**src/rtl/pad_frame_writer.sv**
```systemverilog
// ---------------------------------------------------------------------------
// pad_frame_writer
//
// Purpose:
//   Loads a raster pixel stream into a zero-padded frame buffer of size
//   (IMG_W+2) x (IMG_H+2). The block writes a one-pixel zero border around
//   the interior pixels, at linear addresses row*(IMG_W+2)+col, in strictly
//   increasing order. The window reader scans this buffer.
//
// Ports:
//   clk        in   1       single clock, posedge
//   rst        in   1       asynchronous active-high reset
//   start      in   1       one-cycle pulse, begins a frame load when idle
//   pix_in     in   DATA_W  input pixel, raster order
//   pix_valid  in   1       pix_in valid
//   pix_ready  out  1       pixel accepted this cycle when pix_valid is also high
//   mem_wr     out  1       frame memory write strobe (registered)
//   mem_addr   out  ADDR_W  frame memory write address (registered)
//   mem_data   out  DATA_W  frame memory write data (registered)
//   busy       out  1       high while a frame load is in progress (FILL/DONE)
//   done       out  1       one-cycle pulse, one cycle after the last write
//   checksum   out  16      only with WR_CHECKSUM_EN: sum of accepted pixels
//
// Build option:
//   WR_CHECKSUM_EN - adds the checksum port and its accumulator.
// ---------------------------------------------------------------------------
`timescale 1ns/1ps
module pad_frame_writer #(
    parameter int DATA_W = 8,
    parameter int IMG_W  = 256,
    parameter int IMG_H  = 32,
    parameter int ADDR_W = 15
) (
    input  logic              clk,
    input  logic              rst,
    input  logic              start,
    input  logic [DATA_W-1:0] pix_in,
    input  logic              pix_valid,
    output logic              pix_ready,
    output logic              mem_wr,
    output logic [ADDR_W-1:0] mem_addr,
    output logic [DATA_W-1:0] mem_data,
    output logic              busy,
    output logic              done
`ifdef WR_CHECKSUM_EN
    ,
    output logic [15:0]       checksum
`endif
);

    localparam int ROW_W = $clog2(IMG_H + 3);
    localparam int COL_W = $clog2(IMG_W + 2);
    localparam logic [ROW_W-1:0] ROW_LAST = ROW_W'(IMG_H + 1);
    localparam logic [COL_W-1:0] COL_LAST = COL_W'(IMG_W + 1);

    typedef enum logic [1:0] {
        IDLE = 2'd0,
        FILL = 2'd1,
        DONE = 2'd2
    } state_t;

    state_t state_reg, state_next;

    logic [ROW_W-1:0]  row_reg;
    logic [COL_W-1:0]  col_reg;
    logic [ADDR_W-1:0] addr_reg;      // running linear address of the current position
    logic              mem_wr_reg;
    logic [ADDR_W-1:0] mem_addr_reg;
    logic [DATA_W-1:0] mem_data_reg;
    logic              done_reg;

    logic border;
    logic last_pos;
    logic in_fill;
    logic advance;
    logic accept_start;

    // State register
    always_ff @(posedge clk or posedge rst) begin
        if (rst) begin
            state_reg <= IDLE;
        end else begin
            state_reg <= state_next;
        end
    end

    // Next-state and position decode
    always_comb begin
        state_next   = state_reg;
        border       = (row_reg == '0) || (row_reg == ROW_LAST) ||
                       (col_reg == '0) || (col_reg == COL_LAST);
        last_pos     = (row_reg == ROW_LAST) && (col_reg == COL_LAST);
        in_fill      = (state_reg == FILL);
        accept_start = (state_reg == IDLE) && start;
        // Ready depends only on where we are, never on pix_valid, so the
        // source sees a clean handshake.
        pix_ready    = in_fill && !border;
        // Border positions advance unconditionally; interior ones wait for data.
        advance      = in_fill && (border || pix_valid);

        case (state_reg)
            IDLE:    if (start) state_next = FILL;
            FILL:    if (advance && last_pos) state_next = DONE;
            DONE:    state_next = IDLE;
            default: state_next = IDLE;
        endcase
    end

    // Position counters and registered write port
    always_ff @(posedge clk or posedge rst) begin
        if (rst) begin
            row_reg      <= '0;
            col_reg      <= '0;
            addr_reg     <= '0;
            mem_wr_reg   <= 1'b0;
            mem_addr_reg <= '0;
            mem_data_reg <= '0;
            done_reg     <= 1'b0;
        end else begin
            mem_wr_reg <= advance;
            done_reg   <= (state_reg == DONE);
            if (accept_start) begin
                row_reg  <= '0;
                col_reg  <= '0;
                addr_reg <= '0;
            end else if (advance) begin
                mem_addr_reg <= addr_reg;
                mem_data_reg <= border ? '0 : pix_in;
                // Address tracks row*(IMG_W+2)+col incrementally, one step per write.
                addr_reg     <= addr_reg + ADDR_W'(1);
                if (col_reg == COL_LAST) begin
                    col_reg <= '0;
                    row_reg <= row_reg + ROW_W'(1);
                end else begin
                    col_reg <= col_reg + COL_W'(1);
                end
            end
        end
    end

    assign mem_wr   = mem_wr_reg;
    assign mem_addr = mem_addr_reg;
    assign mem_data = mem_data_reg;
    assign done     = done_reg;
    assign busy     = (state_reg != IDLE);

`ifdef WR_CHECKSUM_EN
    logic [15:0] checksum_reg;

    // Sums only accepted interior pixels; border zeros never reach it.
    always_ff @(posedge clk or posedge rst) begin
        if (rst) begin
            checksum_reg <= '0;
        end else if (accept_start) begin
            checksum_reg <= '0;
        end else if (pix_ready && pix_valid) begin
            checksum_reg <= checksum_reg + 16'(pix_in);
        end
    end

    assign checksum = checksum_reg;
`endif

endmodule

```
**config.mk**
```make
export PLATFORM = ihp-sg13g2
export DESIGN_NAME = pad_frame_writer
export DESIGN_NICKNAME = d
export VERILOG_FILES = /design/src/rtl/pad_frame_writer.sv
export SDC_FILE = /design/constraint.sdc
export NUM_CORES = 1
export LEC_CHECK = 0
export ABC_AREA = 1
export BUFFER_PORTS_ARGS = -buffer_cell sg13g2_buf_2
export CAP_MARGIN = 20
export CELL_PAD_IN_SITES_DETAIL_PLACEMENT = 1
export CELL_PAD_IN_SITES_GLOBAL_PLACEMENT = 1
export CORE_UTILIZATION = 50
export CTS_BUF_LIST = sg13g2_buf_4 sg13g2_buf_8
export DETAILED_ROUTE_END_ITERATION = 10
export PLACE_DENSITY = 0.94
export SYNTH_ARGS = -nofsm -noshare
export SYNTH_HDL_FRONTEND = slang
export SYNTH_SLANG_ARGS = --single-unit
```
**constraint.sdc**
```tcl
create_clock -name clk -period 4.3 [get_ports clk]
set_clock_uncertainty 0.05 [all_clocks]
set_input_delay 0.43 -clock clk [delete_from_list [all_inputs] [get_ports clk]]
set_output_delay 0.43 -clock clk [all_outputs]
set_load 0.05 [all_outputs]
```
Yosys cells after proc, flatten, opt, wreduce, memory -nomap -nowiden
Cells that the tools add are included.
{ "totals": {"word_cells": 49, "ff_bits": 57, "in_bits": 12, "out_inout_bits": 27} }
{ "classes": {"n_addsub": 3, "n_eq_ne": 6, "mux": 12, "reduce_logical": 19, "bitwise_logic": 1} }
{ "op_table": {"columns": ["cell", "n"], "rows": [
  ["2-to-1 mux 15 bit", 2],
  ["2-to-1 mux 9 bit", 3],
  ["2-to-1 mux 6 bit", 3],
  ["adder 15 x 1 -> 15 bit, second input constant", 1],
  ["adder 9 x 1 -> 9 bit, second input constant", 1],
  ["equality test 9 bit, second input constant", 1],
  ["logical NOT 9 bit", 1],
  ["2-to-1 mux 8 bit", 1],
  ["adder 6 x 1 -> 6 bit, second input constant", 1],
  ["equality test 6 bit, second input constant", 1],
  ["logical NOT 6 bit", 1],
  ["AND reduction 2 bit", 3],
  ["nonzero test 2 bit", 3],
  ["logical AND 1 bit", 5],
  ["logical OR 1 bit", 4],
  ["2-to-1 mux 2 bit", 2],
  ["case mux 2 bit (2 select lines)", 1],
  ["equality test 2 x 1 -> 1 bit, second input constant", 1],
  ["equality test 2 bit, second input constant", 1],
  ["logical NOT 2 bit", 1],
  ["!= test 2 x 1 -> 1 bit, second input constant", 1],
  ["!= test 2 bit, second input constant", 1],
  ["logical NOT 1 bit", 1],
  ["NOT 1 bit", 1]
]} }

Longest topological paths before layout
Gate-level depths: netlist of run 1.
{ "depth": {"depth_word": 9, "depth_mapped": 11, "depth_no_buf": 10} }

Worst setup path after synthesis of run 1
No wires, ideal clock.
{ "synth_timing": {"path_type": "input-to-reg", "start": "input port pix_valid", "end": "register row_reg[1]", "path_buffers": 2, "t_arrival_ps": 1170, "path_stages": 9, "slack_ps": 2951, "cell_sequence": "buf_1 -> inv_1 -> nand3_1 -> nand2_2 -> nand2_2 -> nand2_1 -> buf_4 -> nand2_1 -> o21ai_1"} }
{ "synth_between": {"elab_chain_len": 4} }
{ "synth_rtl": {"columns": ["element", "line_no", "text"], "rows": [
  ["from (decl)", "38", "input logic pix_valid,"],
  ["logical OR 1 bit", "99", "advance = in_fill && (border || pix_valid);"],
  ["logical AND 1 bit", "99", null],
  ["nonzero test 2 bit (no source line)", null, null],
  ["AND reduction 2 bit (no source line)", null, null],
  ["to (signal assigned)", "133", "row_reg <= row_reg + ROW_W'(1);"],
  ["to (decl)", "64", "logic [ROW_W-1:0] row_reg;"]
]} }
No other way between the ends.
A chain may end at the register's enable or synchronous reset.

Worst setup path in the final report of run 1
{ "layout_timing": {"start": "register col_reg[1]", "end": "register mem_addr_reg[13] (netlist: mem_addr[13])"} }
{ "layout_between": {"elab_chain_len": 6, "elab_cells_between_ends": 7, "cone_classes": "1 x eq/ne; 6 x reduce/logical"} }
{ "layout_rtl": {"columns": ["element", "line_no", "text"], "rows": [
  ["from (decl)", "65", "logic [COL_W-1:0] col_reg;"],
  ["from (signal assigned)", "135", "col_reg <= col_reg + COL_W'(1);"],
  ["logical NOT 9 bit", "91", "(col_reg == '0) || (col_reg == COL_LAST);"],
  ["logical OR 1 bit", "90", "border = (row_reg == '0) || (row_reg == ROW_LAST) ||"],
  ["logical OR 1 bit *", "91", null],
  ["logical OR 1 bit *", "99", null],
  ["logical AND 1 bit *", "99", null],
  ["AND reduction 2 bit (no source line) *", null, null],
  ["to (signal assigned)", "127", "mem_addr_reg <= addr_reg;"],
  ["to (decl)", "68", "logic [ADDR_W-1:0] mem_addr_reg;"]
]} }
Every way passes the cells marked *; elsewhere a longest branch is shown, timed or not.

==> metrics.csv, run 1 <==
stage,metric,value,unit
outcome,outcome,"complete, but fails checks",
outcome,violations,fanout limit,
finish,final_util,61.9,%
floorplan,dieArea,18000,µm²
route,drc_errors,0,
clock_network,postCtsSetupBuffers,0,
yosys,synthSimpleGateAreaFrac,22.9,%
global_route,grt_pass1_vias,2530,
global_route,grt_pass1_wl,16.9,mm
timing,rsz0062_at_grt,false,
global_route,grt_max_degree,17,
placed_design,portBuffers,38,
floorplan,io_pins,39,
pwr,power_frac_comb,25.4,%
worst_setup_path,path_class,reg -> reg,
global_route,globalRouteOverflowTotal,0,
finish,nets,401,
timing,min_period_over_period,39.9,%
pwr,p_sw,0.560,mW
timing,drv_fanout,1,
pwr,switching_share,29.8,%
timing,final_hold_viol_count,0,
worst_setup_path,cp_cell_sequence,"inv_1, nand2_1, nor2_1, o21ai_1, nand3_1, nand2_2, buf_1, buf_1, nand2_1, o21ai_1",
floorplan,taps,0,
route,wirelength,10.5,mm
yosys,ys_seq_elements,57,
pwr,p_total,1.88,mW
route,firstDrtPassIters,4,
timing,fmax,582,MHz
pwr,pwr-share-clk,23.8,%
clock_network,clkLatencyLatePin,0.33,ns
yosys,synth_cell_types,21,
timing,finalCriticalPeriod,1.72,ns
yosys,avgSynthCellArea,15.4,µm²
clock_network,clockBufferDepth,2,
worst_hold_path,min_path_type,reg -> reg,
timing,tightest_slew,0.312,ns
yosys,synth_nets,331,
pwr,power.density,327,nW/µm²
floorplan,row_count,25,
timing,final-max-slew-violation-count,0,
route,routedWlPerCell,26.6,µm
floorplan,chipWidth,134,µm
yosys,post-synth-top-count-cell,dfrbpq_1,
floorplan,die_h,134,µm
clock_network,postCtsHoldBufs,0,
clock_network,cts_inserted_buffers,17,
finish,drive_above_1_share,14.7,%
worst_setup_path,setup.worst_path.start_class,flip-flop,
route,via_per_inst,6.18,
yosys,synth_compound_area_share,11.3,%
clock_network,clock_sinks,57,
worst_setup_path,cpPeakStageDelay,0.22,ns
clock_network,htree_levels,4,
yosys,synthXorXnorAreaFrac,0.592,%
yosys,muxShareOfSynthArea,0.740,%
floorplan,core,9300,µm²
route,ant_nets,0,
worst_setup_path,arrival,1.85,ns
route,drt_iter0_drc,132,
yosys,synth_top_cell_area_share,57.0,%
finish,antennaDiodeCount,0,
yosys,synthTopCellsByArea,"dfrbpq_1 57%, o21ai_1 8.0%, nand2_1 7.4%, inv_1 5.4%, nand3_1 5.2%",
worst_setup_path,crit_path_top_delay_cell,dfrbpq_1,
worst_setup_path,required,4.44,ns
pwr,p_int,1.32,mW
global_route,antenna_found_initial,0,
finish,final_area,5750,µm²
floorplan,start_util,52.7,%
pwr,p_leak,209,nW
pwr,ir_drop,0.00251,V
clock_network,path_clk_slew,0.03,ns
worst_setup_path,cp-end-kind,flip-flop,
route,vias,2435,
placed_design,gp_congestion,0.448,
timing,finalSetupTns,0,ns
clock_network,root_buffer,buf_4,
flow_run,drv_cap,0,
placed_design,dp_hpwl,7.68,mm
yosys,netlist_top_cells_count,"57 x dfrbpq_1, 50 x nand2_1, 49 x inv_1, 43 x o21ai_1, 32 x nor2_1",
finish,syn2layout_area_growth,17.4,%
clock_network,cts_tree,done,
timing,finalSetupViolCount,0,
clock_network,post_cts_resized,0,
yosys,yosys.area.top_type,dfrbpq_1,
yosys,yosysWarnings,1,
worst_setup_path,cp_max_fo,8,
timing,relSlewSlack,87.5,%
global_route,grt_usage,8.60,%
pwr,pwr-share-seq,50.8,%
yosys,synth_ff_type,dfrbpq_1,
placed_design,placed_cell_area,5320,µm²
yosys,synthesis.area,4900,µm²
yosys,syn_inst,319,
yosys,yosysSeqAreaShare,57.0,%
yosys,synth_comb_area_leader,simple AND/OR/NAND/NOR gates,
placed cells by master (no fill, tap or decap):
| cell | n |
|---|---|
| and3_1 | 1 |
| o21ai_1 | 43 |
| buf_1 | 23 |
| nor3_1 | 14 |
| mux2_1 | 2 |
| nand2_1 | 50 |
| nand4_1 | 3 |
| xnor2_1 | 2 |
| buf_8 | 16 |
| inv_2 | 1 |
| buf_2 | 38 |
| a21o_1 | 3 |
| nand2_2 | 2 |
| nor2_1 | 32 |
| nand3b_1 | 2 |
| dfrbpq_1 | 57 |
| buf_4 | 1 |
| inv_1 | 56 |
| nand2b_1 | 1 |
| nor2b_1 | 5 |
| a21oi_1 | 14 |
| nand3_1 | 28 |
power groups by stage:
stage	Clock (mW)	Sequential (mW)	Combinational [mW]
after floorplan	0	1.05	0.238
after global placement	0	0.951	0.451
after detailed placement	0	0.961	0.474
after CTS	0.453	0.955	0.482
after global routing	0.479	0.965	0.526
final	0.446	0.954	0.478
critical path: cells and delay by family, from the launching register on:
family | cells | cell delay, ns
AOI/OAI and AO/OA | 2 | 0.20
buffers and inverters | 3 | 0.50
DFF | 1 | 0.22
and+or+nand+nor | 5 | 0.59
metrics by stage:
| step | setup WS [ns] | hold WS, ns | instances |
|---|---|---|---|
| final | 2.58 | 0.220 | 394 |
| after global routing | 2.38 | 0.202 | 394 |
| after CTS | 2.55 | 0.205 | 394 |
| after detailed placement | 2.63 | 0.201 | 370 |
| after global placement | 2.71 | 0.187 | 370 |
| after floorplan | 2.61 | 0.181 | 319 |
cell families after synthesis:
kind of cell	Yosys count
buffers and inverters	60
AO/OA/AOI/OAI	60
multiplexers	2
XOR/XNOR	2
AND/OR/NAND/NOR	138
flip-flops	57
path summary, 6_finish.rpt:
path                         startpoint            to  slack (ns)  cells after the start
max                          col_reg[1]  mem_addr[13]        2.58                     10
min                        state_reg[0]          done        0.22                      1
max reg2reg                  col_reg[1]  mem_addr[13]        2.58                     10
min reg2reg                state_reg[0]          done        0.22                      1
max in group asynchronous           rst   mem_addr[0]        3.31                      4
min in group asynchronous           rst  state_reg[1]        0.36                      2
cell type report:
| class | instances | area, µm² |
|---|---|---|
| fill | 628 | 3550 |
| timing repair buffer | 61 | 512 |
| multi-input combinational | 202 | 1740 |
| sequential | 57 | 2790 |
| clock inverter | 7 | 38.1 |
| clock buffer | 17 | 392 |
| inverter | 50 | 274 |
layer usage:
metal / GRT usage, % / vias to the layer above / wire [µm]
Metal2: 24.4 / 1161 / 6240
Metal1: - / 1223 / -
Metal5: 0 / - / 0
Metal4: 0.105 / 0 / 296
Metal3: 11.5 / 51 / 3940
Power figures use the tool's default switching activity.
==> inputs of run 2 (changes only) <==
- CORE_UTILIZATION: 50 -> 42
- PLACE_DENSITY: 0.94 -> 0.85
- clock period: 4.3 -> 1.5 ns (I/O delays scaled with it)
==> run 2 against run 1 <==
  * Worst hold slack got worse by 0.16 ns
  * Flip-flop and latch count unchanged
  * Count of clock-buffer cells in the layout unchanged
  * Register-to-register slack got worse by 2.5 ns
  * Cell area increased by 6.0%
  * Die area increased by 14%
  * The run still ends with fanout limit unresolved
==> metrics.csv, run 2 (synthesis gave the netlist of run 1 again) <==
stage,metric,value,unit,change
outcome,outcome,"complete, but fails checks",,unchanged
outcome,violations,fanout limit,,unchanged
placed_design,dp_hpwl,7.70,mm,was 7.68 mm
route,drt_iter0_drc,157,,was 132
floorplan,core,11400,µm²,was 9300 µm²
global_route,grt_pass1_wl,16.9,mm,about the same
finish,drive_above_1_share,17.2,%,was 14.7%
timing,final-max-slew-violation-count,0,,unchanged
timing,tightest_slew,0.275,ns,was 0.312 ns
floorplan,die_h,143,µm,was 134 µm
floorplan,start_util,43.1,%,was 52.7%
worst_setup_path,cp_cell_sequence,"inv_1, nand2_1, nor2_2, o21ai_1, and3_2, buf_1, buf_1, buf_1, nand3_1, o21ai_1",,"was inv_1, nand2_1, nor2_1, o21ai_1, nand3_1, nand2_2, buf_1, buf_1, nand2_1, o21ai_1"
clock_network,path_clk_slew,0.03,ns,about the same
flow_run,drv_cap,0,,unchanged
pwr,p_total,5.55,mW,was 1.88 mW
clock_network,cts_tree,done,,unchanged
route,firstDrtPassIters,4,,unchanged
route,routedWlPerCell,25.4,µm,was 26.6 µm
timing,relSlewSlack,89.0,%,was 87.5%
clock_network,htree_levels,4,,unchanged
route,wirelength,10.8,mm,was 10.5 mm
route,metal4_length,303,µm,was 296 µm
global_route,grt_usage,7.51,%,was 8.60%
route,ant_nets,0,,unchanged
clock_network,cts_inserted_buffers,17,,unchanged
pwr,power.density,910,nW/µm²,was 327 nW/µm²
clock_network,clock_sinks,57,,unchanged
timing,drv_fanout,1,,unchanged
route,via_per_inst,5.97,,was 6.18
timing,final_hold_viol_count,0,,unchanged
floorplan,dieArea,20500,µm²,was 18000 µm²
clock_network,root_buffer,buf_4,,unchanged
timing,hold_ws,0.0619,ns,was 0.220 ns
worst_setup_path,required,1.65,ns,was 4.44 ns
pwr,p_leak,319,nW,was 209 nW
clock_network,clockBufferDepth,2,,unchanged
route,wl_metal2,6.08,mm,was 6.24 mm
clock_network,clkLatencyLatePin,0.33,ns,about the same
floorplan,io_pins,39,,unchanged
pwr,ir_drop,0.0113,V,was 0.00251 V
worst_setup_path,cp-end-kind,flip-flop,,unchanged
worst_setup_path,setup.worst_path.start_class,flip-flop,,unchanged
worst_hold_path,min_path_type,in -> reg,,was reg -> reg
global_route,grt_pass1_vias,2649,,was 2530
timing,finalCriticalPeriod,1.41,ns,was 1.72 ns
global_route,antenna_found_initial,0,,unchanged
global_route,globalRouteOverflowTotal,0,,unchanged
worst_setup_path,crit_path_top_delay_cell,dfrbpq_2,,was dfrbpq_1
finish,antennaDiodeCount,0,,unchanged
finish,syn2layout_area_growth,24.4,%,was 17.4%
floorplan,row_count,28,,was 25
worst_setup_path,cp_common_cell,buf_1,,
placed_design,portBuffers,38,,unchanged
route,drc_errors,0,,unchanged
floorplan,taps,0,,unchanged
placed_design,gp_congestion,0.462,,was 0.448
worst_setup_path,cp_max_fo,4,,was 8
worst_setup_path,path_class,reg -> reg,,unchanged
finish,final_cell_mix,"55 x inv_1, 55 x dfrbpq_1, 49 x nand2_1",,"was 57 x dfrbpq_1, 56 x inv_1, 50 x nand2_1"
route,route.metal3.wl,4.39,mm,was 3.94 mm
finish,nets,431,,was 401
timing,finalSetupViolCount,0,,unchanged
worst_setup_path,cpPeakStageDelay,0.21,ns,was 0.22 ns
global_route,grt_max_degree,17,,unchanged
timing,min_period_over_period,94.0,%,was 39.9%
route,vias,2532,,was 2435
worst_setup_path,arrival,1.56,ns,was 1.85 ns
timing,fmax,710,MHz,was 582 MHz
floorplan,chipWidth,143,µm,was 134 µm
[run 2: cell types whose count changed in the layout (fill, tap and decap cells not counted), sizes merged]
cell         change
buf             +22
dlygate4sd3      +8
[run 2: final timing paths]
| kind | startpoint | endpoint | slack, ns | cells past startpoint |
|---|---|---|---|---|
| min reg2reg | state_reg[0] | done | 0.23 | 1 |
| min | start | state_reg[0] | 0.06 | 3 |
| min in group asynchronous | rst | row_reg[1] | 0.08 | 2 |
| max | col_reg[1] | mem_data[0] | 0.09 | 10 |
| max in group asynchronous | rst | mem_data[2] | 0.86 | 4 |
| max reg2reg | col_reg[1] | mem_data[0] | 0.09 | 10 |
[run 2: what timing repair did]
item	4_1_cts	5_1_grt
setup buffers	0	9
endpoints found under the setup margin	1	33
resized for setup	2	11
hold endpoints to repair	8	0
pin swaps	0	4
hold buffers	8	0
[run 2: where the power goes]
part           internal (mW)  switching (mW)
registers               2.58           0.158
clock network          0.817           0.468
logic                  0.493            1.03
total                   3.89            1.66
[run 2: layout make-up]
type / instances / area, µm²
clock buffers: 17 / 392
flip-flops and latches: 57 / 2800
repair buffers: 91 / 831
fillers: 796 / 5290
inverters: 50 / 276
multi-input cells: 202 / 1760
clock inverters: 7 / 38.1
[run 2: through the flow]
step / util, % / setup slack (ns) / cell area, µm² / setup TNS [ns] / cells
final: 53.6 / 0.0906 / 6090 / 0 / 424
after global routing: 53.6 / -0.0211 / 6090 / -0.0274 / 424
after CTS: 52.7 / 0.000878 / 5990 / 0 / 415
after detailed placement: 47.7 / 0.0977 / 5430 / 0 / 383
after global placement: 47.7 / 0.170 / 5430 / 0 / 383
after floorplan: - / 0.0929 / 4900 / 0 / 319
[run 2: layer usage]
layer   part of all wire, %  track usage [%]
Metal4                  2.8            0.114
Metal5                    0                0
Metal2                   56             20.4
Metal3                   41             10.7
[run 2: worst max-delay path: cells and delay by family, from the launching register on]
family	cells	cell delay, ns
flops	1	0.21
simple gates	4	0.45
buf+inv	4	0.38
compound gates	2	0.19
==> inputs of run 3 (changes only) <==
--- a/constraint.sdc
+++ b/constraint.sdc
@@ -3,3 +3,3 @@
 set_input_delay 0.15 -clock clk [delete_from_list [all_inputs] [get_ports clk]]
 set_output_delay 0.15 -clock clk [all_outputs]
-set_load 0.05 [all_outputs]
+set_load 0.1 [all_outputs]
==> run 3 against run 2 <==
  * The flow still finishes with violations (fanout limit)
  * Largest power group unchanged
  * Power increased by 5.2%
  * Worst setup slack got worse by 0.029 ns
  * Routed wire length decreased by 0.88%
==> metrics.csv, run 3 (synthesis gave the netlist of run 1 again) <==
stage,metric,value,unit,change
outcome,outcome,"complete, but fails checks",,unchanged
worst_setup_path,ff2ff_setup_slack,0.06,ns,was 0.09 ns
global_route,grt_pass1_vias,2604,,was 2649
clock_network,root_buffer,buf_4,,unchanged
clock_network,clkLatencyLatePin,0.33,ns,about the same
worst_setup_path,path_class,reg -> reg,,unchanged
worst_setup_path,cpPeakStageDelay,0.24,ns,was 0.21 ns
timing,fin_ws,0.0621,ns,was 0.0906 ns
finish,final_util,53.1,%,was 53.6%
pwr,p_sw,1.97,mW,was 1.66 mW
timing,drv_fanout,1,,unchanged
placed_design,gp_congestion,0.469,,was 0.462
route,metal4_length,205,µm,was 303 µm
worst_setup_path,setup.worst_path.start_class,flip-flop,,unchanged
pwr,p_leak,325,nW,was 319 nW
route,wl_metal2,6.04,mm,was 6.08 mm
worst_setup_path,ff2ff_path_depth,9,,was 10
timing,relSlewSlack,90.6,%,was 89.0%
worst_setup_path,cp-end-kind,flip-flop,,unchanged
pwr,pwr-share-clk,21.9,%,was 23.2%
global_route,grt_max_degree,17,,unchanged
route,drt_iter0_drc,151,,was 157
worst_setup_path,cp_cell_sequence,"nand2_2, nor3_2, nand2_1, buf_1, nor3_1, nand4_1, nand2_1, nand2_1, nor2_1",,"was inv_1, nand2_1, nor2_2, o21ai_1, and3_2, buf_1, buf_1, buf_1, nand3_1, o21ai_1"
worst_setup_path,reg2reg_to,addr_reg[14],,was mem_data[0]
route,firstDrtPassIters,4,,unchanged
worst_setup_path,critPathBufInv,1,,was 4
route,ant_nets,0,,unchanged
finish,drive_above_1_share,18.1,%,was 17.2%
timing,final_hold_viol_count,0,,unchanged
placed_design,dp_hpwl,7.49,mm,was 7.70 mm
pwr,p_total,5.83,mW,was 5.55 mW
finish,final_common_cell,dfrbpq_1,,
finish,nets,421,,was 431
pwr,power_frac_comb,31.3,%,was 27.5%
finish,antennaDiodeCount,0,,unchanged
timing,min_period_over_period,95.9,%,was 94.0%
route,drc_errors,0,,unchanged
pwr,ir_drop,0.0123,V,was 0.0113 V
worst_setup_path,cp_common_cell,nand2_1,,was buf_1
timing,final-max-slew-violation-count,0,,unchanged
clock_network,clock_sinks,57,,unchanged
flow_run,drv_cap,0,,unchanged
route,via_per_inst,5.91,,was 5.97
timing,finalSetupViolCount,0,,unchanged
global_route,antenna_found_initial,0,,unchanged
route,route.metal3.wl,4.43,mm,was 4.39 mm
pwr,switching_share,33.8,%,was 29.9%
finish,final_area,6050,µm²,was 6090 µm²
route,wirelength,10.7,mm,was 10.8 mm
finish,syn2layout_area_growth,23.4,%,was 24.4%
global_route,globalRouteOverflowTotal,0,,unchanged
clock_network,cts_inserted_buffers,17,,unchanged
timing,finalCriticalPeriod,1.44,ns,was 1.41 ns
worst_setup_path,crit_path_top_delay_cell,nand4_1,,was dfrbpq_2
clock_network,clockBufferDepth,2,,unchanged
placed_design,portBuffers,38,,unchanged
timing,hold_ws,0.100,ns,was 0.0619 ns
finish,final_cell_mix,"57 x dfrbpq_1, 56 x inv_1, 48 x nand2_1",,"was 55 x inv_1, 55 x dfrbpq_1, 49 x nand2_1"
floorplan,io_pins,39,,unchanged
placed_design,placed_cell_area,5410,µm²,was 5430 µm²
floorplan,start_util,43.1,%,unchanged
worst_setup_path,rr_startpoint,addr_reg[6],,was col_reg[1]
global_route,grt_usage,7.56,%,was 7.51%
worst_setup_path,cp_max_fo,5,,was 4
outcome,violations,fanout limit,,unchanged
clock_network,cts_tree,done,,unchanged
clock_network,htree_levels,4,,unchanged
clock_network,path_clk_slew,0.03,ns,about the same
route,vias,2447,,was 2532
floorplan,dieArea,20500,µm²,unchanged
timing,fmax,695,MHz,was 710 MHz
floorplan,row_count,28,,unchanged
pwr,pwr-share-seq,46.8,%,was 49.4%
floorplan,core,11400,µm²,unchanged
pwr,p_int,3.86,mW,was 3.89 mW
floorplan,taps,0,,unchanged
worst_setup_path,required,1.66,ns,was 1.65 ns
floorplan,die_h,143,µm,unchanged
route,routedWlPerCell,25.8,µm,was 25.4 µm
placed_design,pre_cts_slack,0.0178,ns,was 0.0977 ns
worst_hold_path,min_path_type,in -> async,,was in -> reg
timing,finalSetupTns,0,ns,unchanged
placed_design,placedCellCount,380,,was 383
timing,tightest_slew,0.237,ns,was 0.275 ns
pwr,power.density,965,nW/µm²,was 910 nW/µm²
global_route,grt_pass1_wl,16.9,mm,about the same
worst_setup_path,arrival,1.60,ns,was 1.56 ns
worst_setup_path,crit_family,simple AND/OR/NAND/NOR gates,,unchanged
finish,fin_cells,414,,was 424
floorplan,chipWidth,143,µm,unchanged
## run 3: repair_timing
| action | in CTS | in global routing |
|---|---|---|
| setup endpoints to repair | 2 | 23 |
| hold endpoints to repair | 8 | 0 |
| pin swaps | 1 | 1 |
| gates resized for setup | 0 | 11 |
| hold buffers | 8 | 0 |
| setup buffers | 1 | 1 |
## run 3: worst max-delay path by stage
stage                 start            to  slack (ns)  cells after the start
2_1_floorplan           rst   addr_reg[0]        0.09                      1
3_3_place_gp     col_reg[6]   mem_data[5]        0.11                      9
3_5_place_dp     row_reg[1]   mem_addr[8]        0.02                     10
4_1_cts        state_reg[0]     pix_ready        0.01                      4
5_1_grt         addr_reg[6]  addr_reg[14]       -0.08                      9
6_report        addr_reg[6]  addr_reg[14]        0.06                      9
## run 3: per-layer routing
layer	part of all wire, %	GRT usage (%)	vias up
Metal2	57	20.4	1141
Metal3	41	11.0	40
Metal4	1.9	0	0
Metal5	0	0	-
Metal1	-	-	1266
## run 3: power groups by stage
stage               Clock [mW]  Combinational (mW)  Sequential (mW)
global route              1.37                1.96             2.77
detailed placement           0                1.73             2.74
CTS                       1.29                1.77             2.73
finish                    1.28                1.83             2.73
floorplan                    0               0.730             3.32
global placement             0                1.68             2.73
## run 3: area by class of cell
cell class	count	area [µm²]
repair buffers	81	773
multi-input cells	202	1780
inverters	50	274
fillers	785	5330
clock buffers	17	392
flip-flops and latches	57	2790
clock inverters	7	38.1
